**src/rtl/round_robin_pesado_checker.sv**
```systemverilog


module round_robin_pesado_sint #(
    parameter int QUEUE_QUANTITY = 4,
    parameter int W              = 6,
    parameter int SEL_W          = 2
) (
    input  logic                        clk,
    input  logic                        rst,
    input  logic                        enb,
    input  logic [QUEUE_QUANTITY*W-1:0] pesos,
    input  logic [QUEUE_QUANTITY-1:0]   buf_empty,
    output logic [SEL_W-1:0]            selector,
    output logic                        selector_enb
);
    logic [W-1:0]              cnt;
    logic [QUEUE_QUANTITY-1:0] elig;
    logic [QUEUE_QUANTITY-1:0] cur_onehot;
    logic [QUEUE_QUANTITY-1:0] start_onehot;
    logic [QUEUE_QUANTITY-1:0] mask_hi;
    logic [QUEUE_QUANTITY-1:0] cand_hi;
    logic [QUEUE_QUANTITY-1:0] cand;
    logic [QUEUE_QUANTITY-1:0] pick;
    logic [SEL_W-1:0]          start_sel;
    logic [SEL_W-1:0]          pick_sel;
    logic [W-1:0]              raw_weight;
    logic [W-1:0]              eff_weight;
    logic                      stay;
    logic                      any_elig;

    assign elig     = ~buf_empty;
    assign any_elig = |elig;

    // Weight and eligibility of the holder selected through an AND-OR one-hot mux.
    always_comb begin
        raw_weight = '0;
        for (int i = 0; i < QUEUE_QUANTITY; i++) begin
            cur_onehot[i] = (selector == SEL_W'(i));
            raw_weight    = raw_weight | (pesos[i*W +: W] & {W{cur_onehot[i]}});
        end
        eff_weight = raw_weight | {{(W-1){1'b0}}, ~|raw_weight};
        stay = selector_enb && |(cur_onehot & elig)
               && ({1'b0, cnt} + (W+1)'(1) < {1'b0, eff_weight});
    end

    always_comb begin
        if (selector_enb && (selector == SEL_W'(QUEUE_QUANTITY - 1))) begin
            start_sel = '0;
        end else if (selector_enb) begin
            start_sel = selector + SEL_W'(1);
        end else begin
            start_sel = selector;
        end
        for (int j = 0; j < QUEUE_QUANTITY; j++) begin
            start_onehot[j] = (start_sel == SEL_W'(j));
            mask_hi[j]      = (j >= int'(start_sel));
        end
        cand_hi = elig & mask_hi;
        cand    = (|cand_hi) ? cand_hi : elig;
        pick    = cand & (~cand + QUEUE_QUANTITY'(1));
        pick_sel = '0;
        for (int j = 0; j < QUEUE_QUANTITY; j++) begin
            pick_sel = pick_sel | (SEL_W'(j) & {SEL_W{pick[j]}});
        end
    end

    always_ff @(posedge clk or negedge rst) begin
        if (!rst) begin
            selector     <= '0;
            selector_enb <= 1'b0;
            cnt          <= '0;
        end else if (enb) begin
            if (stay) begin
                cnt <= cnt + W'(1);
            end else if (any_elig) begin
                selector     <= pick_sel;
                selector_enb <= 1'b1;
                cnt          <= '0;
            end else begin
                selector_enb <= 1'b0;
                cnt          <= '0;
            end
        end
    end

    logic unused_start;
    assign unused_start = ^start_onehot;
endmodule


```
**config.mk**
```make
export PLATFORM = asap7
export DESIGN_NAME = round_robin_pesado_sint
export DESIGN_NICKNAME = d
export VERILOG_FILES = /design/src/rtl/round_robin_pesado_checker.sv
export SDC_FILE = /design/constraint.sdc
export NUM_CORES = 1
export LEC_CHECK = 0
export BUFFER_PORTS_ARGS = -buffer_cell BUFx3_ASAP7_75t_R
export CORE_MARGIN = 1
export CORE_UTILIZATION = 35
export CORNER = TC
export CTS_CLUSTER_SIZE = 28
export DETAILED_ROUTE_END_ITERATION = 12
export SETUP_SLACK_MARGIN = 5.0
export SKIP_CTS_REPAIR_TIMING = 1
export SYNTH_ARGS = -nofsm -noshare
export SYNTH_HDL_FRONTEND = slang
export SYNTH_SLANG_ARGS = --single-unit
```
**constraint.sdc**
```tcl
# times in ps, capacitances in fF
create_clock -name clk -period 350 [get_ports clk]
set_input_delay 70 -clock clk [delete_from_list [all_inputs] [get_ports clk]]
set_output_delay 70 -clock clk [all_outputs]
set_load 2 [all_outputs]
```
==> Word level (Yosys, flattened, before mapping) <==
Cells that the tools add are included.
{ "word_totals": {"regBits": 9, "inputBits": 31, "out_inout_bits": 3, "word_cells": 46} }
{ "classes": {"n_addsub": 4, "n_lt_le_gt_ge": 4, "eq_ne": 3, "muxes": 5, "bitwise": 16, "reduce_logical": 11} }
{ "ops": {"columns": ["op", "n"], "rows": [
  ["$and 6x6->6", 4],
  ["$or 6x6->6", 3],
  ["$and 4x4->4", 3],
  ["$reduce_or 4->1", 3],
  ["$not 4->4", 2],
  ["$add 6x1->7 const B", 1],
  ["$lt 7x6->1", 1],
  ["$add 6x1->6 const B", 1],
  ["$mux 6", 1],
  ["$or 6x1->6", 1],
  ["$reduce_or 6->1", 1],
  ["$add 4x1->4 const B", 1],
  ["$eq 2x2->1 const B", 2],
  ["$ge 1x2->1 const A", 2],
  ["$mux 2", 2],
  ["$mux 4", 1],
  ["$logic_and 1x1->1", 3],
  ["$reduce_and 3->1", 1],
  ["$add 2x1->2 const B", 1],
  ["$eq 2x1->1 const B", 1],
  ["$ge 2x2->1 const A", 1],
  ["$logic_not 2->1", 1],
  ["$or 1x2->2", 1],
  ["$or 2x2->2", 1],
  ["4 further kinds", 4]
]} }

==> Longest topological paths before layout <==
Gate-level depths: netlist of run 1.
{ "depth": {"ltp_word": 12, "depth_mapped": 9, "depth_no_buf": 7} }

==> Least setup slack after synthesis of run 1 <==
No wires, ideal clock.
{ "synth_timing": {"path_type": "flip-flop to flip-flop", "start": "register selector[1]", "end": "register cnt[1]", "setup_time_ps": 8.4, "t_arrival_ps": 321.3, "required_ps": 341.6, "setup_slack_ps": 20.4, "path_stages_with_launch": 8, "n_path_buf": 1, "period_less_slack_ps": 329.6, "path_cell_list": "DFFASRHQNx1 -> BUFx3 -> OA211x2 -> OA22x2 -> AO22x1 -> OR5x2 -> OA211x2 -> AO21x2"} }
{ "synth_between": {"elab_chain_len": 11, "elab_cells_between_ends": 20, "classes_between": "1 x order compare; 3 x eq/ne; 1 x mux; 9 x bitwise; 6 x reduce/logical"} }
{ "synth_lines": {"columns": ["item", "line_no", "rtl"], "rows": [
  ["start: declaration", "13", "output logic [SEL_W-1:0] selector,"],
  ["start signal: assignment", "76", "selector <= pick_sel;"],
  ["$eq 2x1->1 / $logic_not 2->1 (equally long branches)", "38", "cur_onehot[i] = (selector == SEL_W'(i));"],
  ["$and 6x6->6", "39", "raw_weight = raw_weight | (pesos[i*W +: W] & {W{cur_onehot[i]}});"],
  ["$or 6x6->6 (3 in a row)", "39", null],
  ["$reduce_or 6->1", "41", "eff_weight = raw_weight | {{(W-1){1'b0}}, ~|raw_weight};"],
  ["$logic_not 1->1", "41", null],
  ["$or 6x1->6", "41", null],
  ["$lt 7x6->1", "43", "&& ({1'b0, cnt} + (W+1)'(1) < {1'b0, eff_weight});"],
  ["$logic_and 1x1->1 *", "43", null],
  ["$mux 6 *", "73", "if (stay) begin"],
  ["end signal: assignment", "74", "cnt <= cnt + W'(1);"],
  ["end: declaration", "16", "logic [W-1:0] cnt;"]
]} }
Every way passes the cells marked *; elsewhere a longest branch is shown, timed or not.
A chain may end at the register's enable or synchronous reset.

==> Worst setup path in the final report of run 1 <==
Ends and elaborated chain as after synthesis.

==> results of run 1 <==
## cells by family (layout without fill, tap and decap cells)
family / Yosys count / after routing
AOI/OAI and AO/OA: 49 / 49
xor gates and xnor gates: 4 / 4
adders and majority gates: 1 / 1
buffers and inverters: 30 / 71
DFF: 9 / 9
other: 1 / 9
and+or+nand+nor: 43 / 43
## power by group
group	internal [W]	total, W	switching, W
Sequential	0.0000369	0.0000495	0.0000126
Clock	0.0000115	0.0000222	0.0000107
Combinational	0.000125	0.000231	0.000106
## cell type report
cell class / instances / area [sq um] / area share, %
sequential: 9 / 3.41 / 15.8
tie: 9 / 0.394 / 1.83
inverter: 22 / 0.991 / 4.60
tap: 48 / 1.40 / 6.49
timing repair buffer: 45 / 4.05 / 18.8
clock buffer: 4 / 0.292 / 1.35
multi-input combinational: 97 / 11.0 / 51.1
## state kept, by name (all words and copies together), names as in the netlist
| name | count |
|---|---|
| selector | 2 |
| cnt | 6 |
| selector_enb | 1 |
## metrics by stage
step | power [W] | std cells | setup slack (ps)
6_report | 0.000303 | 234 | 4.98
5_1_grt | 0.000316 | 234 | -2.32
2_1_floorplan | 0.000236 | 145 | 20.4
3_3_place_gp | 0.000270 | 228 | 8.41
4_1_cts | 0.000295 | 232 | 0.793
3_5_place_dp | 0.000273 | 228 | 3.28
## worst max-delay path, cell delays in order, from the launching register on
cell,delay (ps)
DFFASRHQNx1_ASAP7_75t_R,76
INVx2_ASAP7_75t_R,22
OA211x2_ASAP7_75t_R,47
OA211x2_ASAP7_75t_R,33
AO22x1_ASAP7_75t_R,25
OR5x2_ASAP7_75t_R,66
OA211x2_ASAP7_75t_R,45
AO21x2_ASAP7_75t_R,26
## layer usage
layer | wire length (um) | global-route usage, % | vias to the layer above
M1 | - | - | 573
M2 | 138 | 12.6 | 748
M3 | 176 | 12.5 | 71
M4 | 28 | 1.98 | 18
M5 | 19 | 2.36 | 0
M6 | 0 | 0 | 0
M7 | 0 | 0 | -
## Yosys cell counts, types with 3 or more instances
library cell / number / area [sq um]
INVx1_ASAP7_75t_R: 20 / 0.875
OA21x2_ASAP7_75t_R: 4 / 0.408
NOR2x1_ASAP7_75t_R: 7 / 0.612
AO211x2_ASAP7_75t_R: 4 / 0.933
OAI21x1_ASAP7_75t_R: 3 / 0.350
AO32x1_ASAP7_75t_R: 3 / 0.350
XNOR2x2_ASAP7_75t_R: 3 / 0.481
AND3x1_ASAP7_75t_R: 5 / 0.437
OR3x1_ASAP7_75t_R: 3 / 0.262
AND2x2_ASAP7_75t_R: 6 / 0.525
OA211x2_ASAP7_75t_R: 14 / 1.63
DFFASRHQNx1_ASAP7_75t_R: 9 / 3.41
OR2x2_ASAP7_75t_R: 3 / 0.262
AO21x1_ASAP7_75t_R: 8 / 0.700
BUFx3_ASAP7_75t_R: 4 / 0.350
NAND2x1_ASAP7_75t_R: 14 / 1.22
## final timing paths
check                             from          end  slack (ps)  depth (start not counted)
setup reg to reg           selector[1]       cnt[1]           5                          7
hold reg to reg                 cnt[3]       cnt[3]          63                          1
max in group asynchronous          rst  selector[1]         313                          1
setup / recovery           selector[1]       cnt[1]           5                          7
hold / removal                     rst       cnt[2]          22                          1
min in group clk                   enb       cnt[3]          54                          2
==> results.md, run 1 <==
* HPWL after detailed placement at 299 um
* Final setup TNS at 0 ps
* Detail-routed net length per standard cell at 1.55 um
* Via density per instance at 6.03
* # fillers at 254
* Worst slew pin tran at 64.3 ps
* Final weighted congestion in routability-driven placement at 0.509
* Cell at the root of the clock tree: BUFx2_ASAP7_75t_R
* Worst rel slew slack at 79.9%
* Worst Setup Start Kind: register
* Highest attainable clock frequency at 2.90 GHz
* Status: complete, no violations
* Post-synthesis xor/xnor area fraction at 3.97%
* Number of max-capacitance violations reported at 0
* Largest net degree at the start of global routing at 30
* Area share of and/or/nand/nor cells after synthesis at 24.2%
* Post-detailed-route count of antenna-violating nets at 0
* Pwr per Cell Area at 14000 nW/um^2
* Worst EP arrival at 379 ps
* Horizontal die dimension at 8.79 um
* Cell Area, Synth at 16.1 sq um
* Synth async-reset ratio at 100%
* Worst hold path class: in2async
* Compound-cell area share of the yosys netlist at 38.6%
* Clock transition at path regs at 18 ps
* Overall track demand over capacity in global routing at 6.09%
* DR iter-0 viols at 25
* Post-layout net count at 218
* Maximum ir drop on the vdd rail at 3.20 mV
* Commonest cells after routing, fill and taps aside: BUFx3_ASAP7_75t_R, INVx1_ASAP7_75t_R, OA211x2_ASAP7_75t_R
* Synthesized-area fraction occupied by adder cells at 0.813%
* Cells after Synth at 137
* Count of inserted antenna diode cells at 0
* Wire length of the first global-routing pass at 611 um
* Cell variety after synth at 35
* Fraction of layout instances using a drive strength above 1 at 51.6%
* Most frequent standard cell in the layout excluding fill and tap cells: BUFx3_ASAP7_75t_R
* Wire length reported by the detailed router at 362 um
* Number of endpoints with negative hold slack in the final report at 0
* Starting density of the core at 36.9%
* Residual overflow from global routing at 0
* Minimum period implied by the final worst setup slack at 345 ps
* WS Path Type: reg2reg
* Number of max-slew violations in the final report at 0
* Clock tree sinks at 9
* Most used flip-flop cell after synthesis: DFFASRHQNx1_ASAP7_75t_R
* Setup repair after global routing missed its margin: yes
* Mean cell area of the mapped netlist at 0.118 sq um
* Crit. End Element: register
* Clock buffer depth at 2
* Data required time of the worst path at 384 ps
* Area delta synth->final at 33.6%
* Share of synthesized area occupied by flip-flops and latches at 21.1%
* Fin util at 49.3%
* Final instance area at 21.6 sq um
* Number of global-route vias before repair at 1399
* Post-synthesis register bit count at 9
* Row cnt at 24
* Largest family of logic cells by synthesized area: compound AO/OA/AOI/OAI gates
* Core Box Area at 43.7 sq um
* Synth Warn # at 1
* Floorplan die height at 8.79 um
* Die footprint at 77.3 sq um
* I/O pin count at 34
* Worst-Skew Late Latency at 39 ps
* Vias at 1410
* H-tree depth at 1
* Clock skew after layout at 2.51 ps
* Worst hold margin at 22.0 ps
* Post-route DRC violation count at 0
* Clock tree from TritonCTS: done
* Final number of setup-violating endpoints at 0
* Critical-path maximum fanout at 6
* Number of buffers created by CTS at 3
* Post-Place Cell Area at 20.9 sq um
* Static leakage at 16.8 nW
* Period utilisation layout at 98.6%
* Number of optimization iterations in the first detailed-route pass at 3
* IO buf count at 33
Power figures use the tool's default switching activity.
==> run 2: changes to the inputs <==
- BUFFER_PORTS_ARGS: -buffer_cell BUFx3_ASAP7_75t_R -> -buffer_cell BUFx2_ASAP7_75t_R
- TNS_END_PERCENT: unset -> 30
==> run 2 against run 1 <==
  * Combinational power fell by 7%
  * Clock-buffer cell count did not move
  * Via count fell by 0.78%
  * Flip-flop and latch count did not move
  * Critical endpoint unchanged
  * Highest routed layer unchanged
==> results.md, run 2 (same netlist as run 1, synthesis figures left out) <==
* Largest regs: cnt (6), selector (2), selector_enb (1)
* Number of buffers created by CTS at 3
* Die footprint at 77.3 sq um
* Status: complete, no violations
* Core Box Area at 43.7 sq um
* Wire length reported by the detailed router at 347 um
* Final instance area at 20.6 sq um
* Biggest register: cnt
* Cell at the root of the clock tree: BUFx2_ASAP7_75t_R
* H-tree depth at 1
* Maximum ir drop on the vdd rail at 2.97 mV
* Multi-input combinational cell area at 10.9 sq um
* Critical-path maximum fanout at 29
* Via density per instance at 6.08
* Worst rel slew slack at 80.4%
* Worst EP arrival at 378 ps
* Fraction of layout instances using a drive strength above 1 at 49.5%
* Clock transition at path regs at 17 ps
* Area delta synth->final at 27.7%
* Floorplan die height at 8.79 um
* Wire length of the first global-routing pass at 572 um
* I/O pin count at 34
* Residual overflow from global routing at 0
* HPWL after detailed placement at 293 um
* Largest net degree at the start of global routing at 30
* Commonest cells after routing, fill and taps aside: BUFx2_ASAP7_75t_R, INVx1_ASAP7_75t_R, NAND2x1_ASAP7_75t_R, OA211x2_ASAP7_75t_R
* Most frequent standard cell in the layout excluding fill and tap cells: BUFx2_ASAP7_75t_R
* Overall track demand over capacity in global routing at 5.74%
* Worst Setup Start Kind: register
* Fin util at 47.1%
* Number of max-slew violations in the final report at 0
* Highest attainable clock frequency at 2.90 GHz
* Period utilisation layout at 98.6%
* Worst slew pin tran at 62.8 ps
* Number of flip-flops in the largest register at 6
* Post-detailed-route count of antenna-violating nets at 0
* Clock buffer depth at 2
* Clock skew after layout at 2.02 ps
* DR iter-0 viols at 44
* Starting density of the core at 36.9%
* Minimum period implied by the final worst setup slack at 345 ps
* Final number of setup-violating endpoints at 0
* Clock tree from TritonCTS: done
* Data required time of the worst path at 383 ps
* Number of max-capacitance violations reported at 0
* Row cnt at 24
* Count of inserted antenna diode cells at 0
* # fillers at 276
* Number of optimization iterations in the first detailed-route pass at 2
* Horizontal die dimension at 8.79 um
* Worst hold path class: in2async
* Number of global-route vias before repair at 1371
* Post-Place Cell Area at 20.3 sq um
* Static leakage at 15.0 nW
* Post-layout net count at 214
* Setup repair after global routing missed its margin: yes
* Cell count of the worst reg-to-reg path at 8
* Worst-Skew Late Latency at 38 ps
* Final weighted congestion in routability-driven placement at 0.513
* Detail-routed net length per standard cell at 1.51 um
* IO buf count at 33
* Pwr per Cell Area at 13900 nW/um^2
* Seq. cell area at 3.41 sq um
* Clock tree sinks at 9
* Post-route DRC violation count at 0
* Crit. End Element: register
* WS Path Type: reg2reg
* Vias at 1399
* Number of endpoints with negative hold slack in the final report at 0
[run 2: cell type report]
class / instances / share of cell area [%]
Sequential cell: 9 / 16.5
Timing Repair Buffer: 41 / 15.6
Inverter: 22 / 4.81
Clock buffer: 4 / 1.41
Multi-Input combinational cell: 97 / 52.9
Tie cell: 9 / 1.91
Tap cell: 48 / 6.79
[run 2: path summary, 6_finish.rpt]
kind                               endpoint        start  slack [ps]
worst max register to register       cnt[1]  selector[0]           5
max in group asynchronous       selector[0]          rst         309
worst min register to register       cnt[3]       cnt[3]          63
min in group clk                     cnt[4]          enb          62
worst max-delay path                 cnt[1]  selector[0]           5
worst min-delay path                 cnt[1]          rst          27
[run 2: critical path, cell delays in order, from the launching register on]
cell                     delay, ps
DFFASRHQNx1_ASAP7_75t_R         59
BUFx10_ASAP7_75t_R              33
NAND2x1_ASAP7_75t_R             12
OA211x2_ASAP7_75t_R             40
OA211x2_ASAP7_75t_R             33
AO22x1_ASAP7_75t_R              26
OR5x2_ASAP7_75t_R               66
OA211x2_ASAP7_75t_R             44
AO21x2_ASAP7_75t_R              25
[run 2: metal layers]
layer | GRT usage, % | up-vias | wire (um)
M1 | - | 565 | -
M2 | 11.3 | 739 | 128
M3 | 12.1 | 79 | 170
M4 | 2.04 | 16 | 31
M5 | 2.30 | 0 | 16
M6 | 0 | 0 | 0
M7 | 0 | - | 0
[run 2: power by group]
part / internal, W / switching [W]
Clock: 0.0000115 / 0.0000103
Combinational: 0.000114 / 0.000101
Sequential: 0.0000369 / 0.0000134
Total: 0.000162 / 0.000125
[run 2: per-stage QoR]
step                      hold slack, ps  power, W  cells  setup WS, ps  TNS [ps]
after floorplan                     48.8  0.000236    145          20.4         0
after global placement              63.8  0.000262    226          8.60         0
after detailed placement            64.0  0.000264    226          5.73         0
after CTS                           26.2  0.000286    230          3.42         0
after global routing                23.5  0.000299    230        -0.521    -0.521
final                               26.8  0.000287    230          4.93         0
==> run 3: changes to the inputs <==
- ABC_AREA: unset -> 1
==> run 3 against run 2 <==
  * Largest cell class unchanged
  * Highest routed layer unchanged
  * Sequential share of layout area decreased by 4.6 points
  * Clock power is 3% higher
  * Synthesized area is 41% higher
  * Combinational power grew 87%
  * Non-clock buffer count up 11
  * Total power rose by 65%
  * Routed wire length is 27% higher
  * Clock skew grew 0.38 ps
  * Synthesized cell count grew 36%
  * Core utilization is 1.4 points lower
  * Worst hold slack worse by 0.69 ps
==> results.md, run 3 <==
* Synth async-reset ratio at 100%
* Wire length reported by the detailed router at 440 um
* Number of endpoints with negative hold slack in the final report at 0
* IO buf count at 33
* Commonest cells after routing, fill and taps aside: BUFx2_ASAP7_75t_R, NOR2x1_ASAP7_75t_R, NAND2x1_ASAP7_75t_R
* Wire length of the first global-routing pass at 723 um
* WS Path Type: reg2reg
* Cell variety after synth at 26
* Crit. End Element: register
* Horizontal die dimension at 10.1 um
* Number of optimization iterations in the first detailed-route pass at 3
* Via density per instance at 5.51
* Cells after Synth at 187
* Data required time of the worst path at 373 ps
* Count of inserted antenna diode cells at 0
* Synth top area share at 15.0%
* Most frequent standard cell in the layout excluding fill and tap cells: BUFx2_ASAP7_75t_R
* Post-layout net count at 278
* Clock tree from TritonCTS: done
* Share of synthesized area occupied by flip-flops and latches at 15.0%
* Minimum period implied by the final worst setup slack at 344 ps
* Worst Setup Start Kind: register
* Post-synth top cells: NOR2x1_ASAP7_75t_R, NAND2x1_ASAP7_75t_R, INVx1_ASAP7_75t_R
* Clock tree sinks at 9
* Status: complete, no violations
* Floorplan die height at 10.1 um
* HPWL after detailed placement at 369 um
* H-tree depth at 1
* Final number of setup-violating endpoints at 0
* Worst EP arrival at 367 ps
* Critical-path maximum fanout at 4
* Clock skew after layout at 2.40 ps
* Post-synthesis register bit count at 9
* Setup repair after global routing missed its margin: yes
* Cell Area, Synth at 22.7 sq um
* Row cnt at 29
* Overall track demand over capacity in global routing at 5.59%
* Cell at the root of the clock tree: BUFx2_ASAP7_75t_R
* Fraction of power spent switching nets at 54.1%
* Number of flip-flops in the largest register at 6
* Post-synth top area cell: DFFASRHQNx1_ASAP7_75t_R
* Final setup TNS at 0 ps
* Pwr per Cell Area at 16500 nW/um^2
* Worst slack, placed at -0.512 ps
* Worst rel slew slack at 75.6%
* Die footprint at 101 sq um
* DR iter-0 viols at 20
* Number of max-capacitance violations reported at 0
* Number of global-route vias before repair at 1612
* Worst slew pin tran at 78.2 ps
* Final weighted congestion in routability-driven placement at 0.508
* Residual overflow from global routing at 0
* Worst setup slack after layout at 6.19 ps
* Largest regs: cnt (6), selector (2), selector_enb (1)
* Clock transition at path regs at 19 ps
* Number of max-slew violations in the final report at 0
* Largest net degree at the start of global routing at 16
* Maximum ir drop on the vdd rail at 3.93 mV
* Most used flip-flop cell after synthesis: DFFASRHQNx1_ASAP7_75t_R
* Worst hold path class: in2async
* Relative contribution of sequential cells to total power at 10.0%
* Combinational cell fraction of total power at 85.2%
* Number of buffers created by CTS at 3
* Clock buffer depth at 2
* Vias at 1676
* Detail-routed net length per standard cell at 1.45 um
* Worst-Skew Late Latency at 39 ps
* Mean cell area of the mapped netlist at 0.122 sq um
* Post-route DRC violation count at 0
* I/O pin count at 34
* Synth Warn # at 1
* Fraction of layout instances using a drive strength above 1 at 39.0%
* Net switching power of the design at 0.000256 W
* Fraction of power consumed by the clock network at 4.7%
* Biggest register: cnt
* Most common cell in the synthesized netlist: NOR2x1_ASAP7_75t_R
* Core Box Area at 62.6 sq um
* Period utilisation layout at 98.2%
* Cell internal power dissipation at 0.000217 W
* Post-detailed-route count of antenna-violating nets at 0
* Static leakage at 21.0 nW
* Largest cells by area after synthesis: DFFASRHQNx1_ASAP7_75t_R, NOR2x1_ASAP7_75t_R, NAND2x1_ASAP7_75t_R
* Starting density of the core at 36.3%
* Area delta synth->final at 25.9%
* Highest attainable clock frequency at 2.91 GHz
[run 3: final timing paths]
kind                         startpoint           end  slack (ps)  cells after the start
min in group clk                    enb        cnt[0]          68                      3
hold reg to reg            selector_enb  selector_enb          75                      1
setup / recovery            selector[0]   selector[1]           6                     13
max in group asynchronous           rst   selector[0]         309                      1
hold / removal                      rst        cnt[3]          26                      1
setup reg to reg            selector[0]   selector[1]           6                     13
[run 3: per-layer routing]
metal  vias to the layer above  global-route usage (%)  wire [um]
M5                           0                    2.16         18
M3                          66                    10.3        199
M2                         890                    13.4        189
M6                           0                       0          0
M7                           -                       0          0
M1                         699                       -          -
M4                          21                    1.30         32
[run 3: kinds of logic (layout without fill, tap and decap cells)]
kind of cell	count (synthesis)	in the layout	share of synthesized area (%)
AOI/OAI and AO/OA	35	35	17.9
buffers and inverters	32	83	11.1
xor gates and xnor gates	7	7	4.94
and+or+nand+nor	103	103	50.9
DFF	9	9	15.0
other	1	9	0.192
[run 3: worst max-delay path: stages (launching register included)]
cell and delay [ps]:
DFFASRHQNx1_ASAP7_75t_R 83, BUFx6f_ASAP7_75t_R 35, BUFx6f_ASAP7_75t_R 22, NAND3x2_ASAP7_75t_R 16, NAND2x2_ASAP7_75t_R 15, NOR2x2_ASAP7_75t_R 19, NAND2x2_ASAP7_75t_R 15, NAND2x2_ASAP7_75t_R 17
NOR2x1_ASAP7_75t_R 13, NAND2x1_ASAP7_75t_R 16, OAI21x1_ASAP7_75t_R 21, NAND3x2_ASAP7_75t_R 24, NOR2x1_ASAP7_75t_R 17, NOR2x1_ASAP7_75t_R 12
[run 3: cell type report]
type	instances	area [sq um]
flip-flops and latches	9	3.41
clock buffers	4	0.292
tie cells	9	0.394
well taps	58	1.69
multi-input cells	145	17.0
repair buffers	52	4.42
inverters	27	1.40
fillers	352	34.0
[run 3: metrics by stage]
stage	area (sq um)	instances	hold WS (ps)	total power (W)	utilization (%)
2_1_floorplan	23.1	195	48.8	0.000383	-
3_3_place_gp	27.1	291	73.4	0.000414	43.3
3_5_place_dp	27.1	291	73.2	0.000414	43.3
4_1_cts	27.4	295	26.5	0.000437	43.8
5_1_grt	28.6	304	25.1	0.000494	45.7
6_report	28.6	304	26.1	0.000473	45.7
[run 3: power groups by stage]
stage	logic (W)	clock network [W]	registers [W]
after floorplan	0.000339	0	0.0000441
after global placement	0.000366	0	0.0000481
after detailed placement	0.000366	0	0.0000481
after CTS	0.000367	0.0000228	0.0000474
after global routing	0.000422	0.0000244	0.0000481
final	0.000403	0.0000225	0.0000473
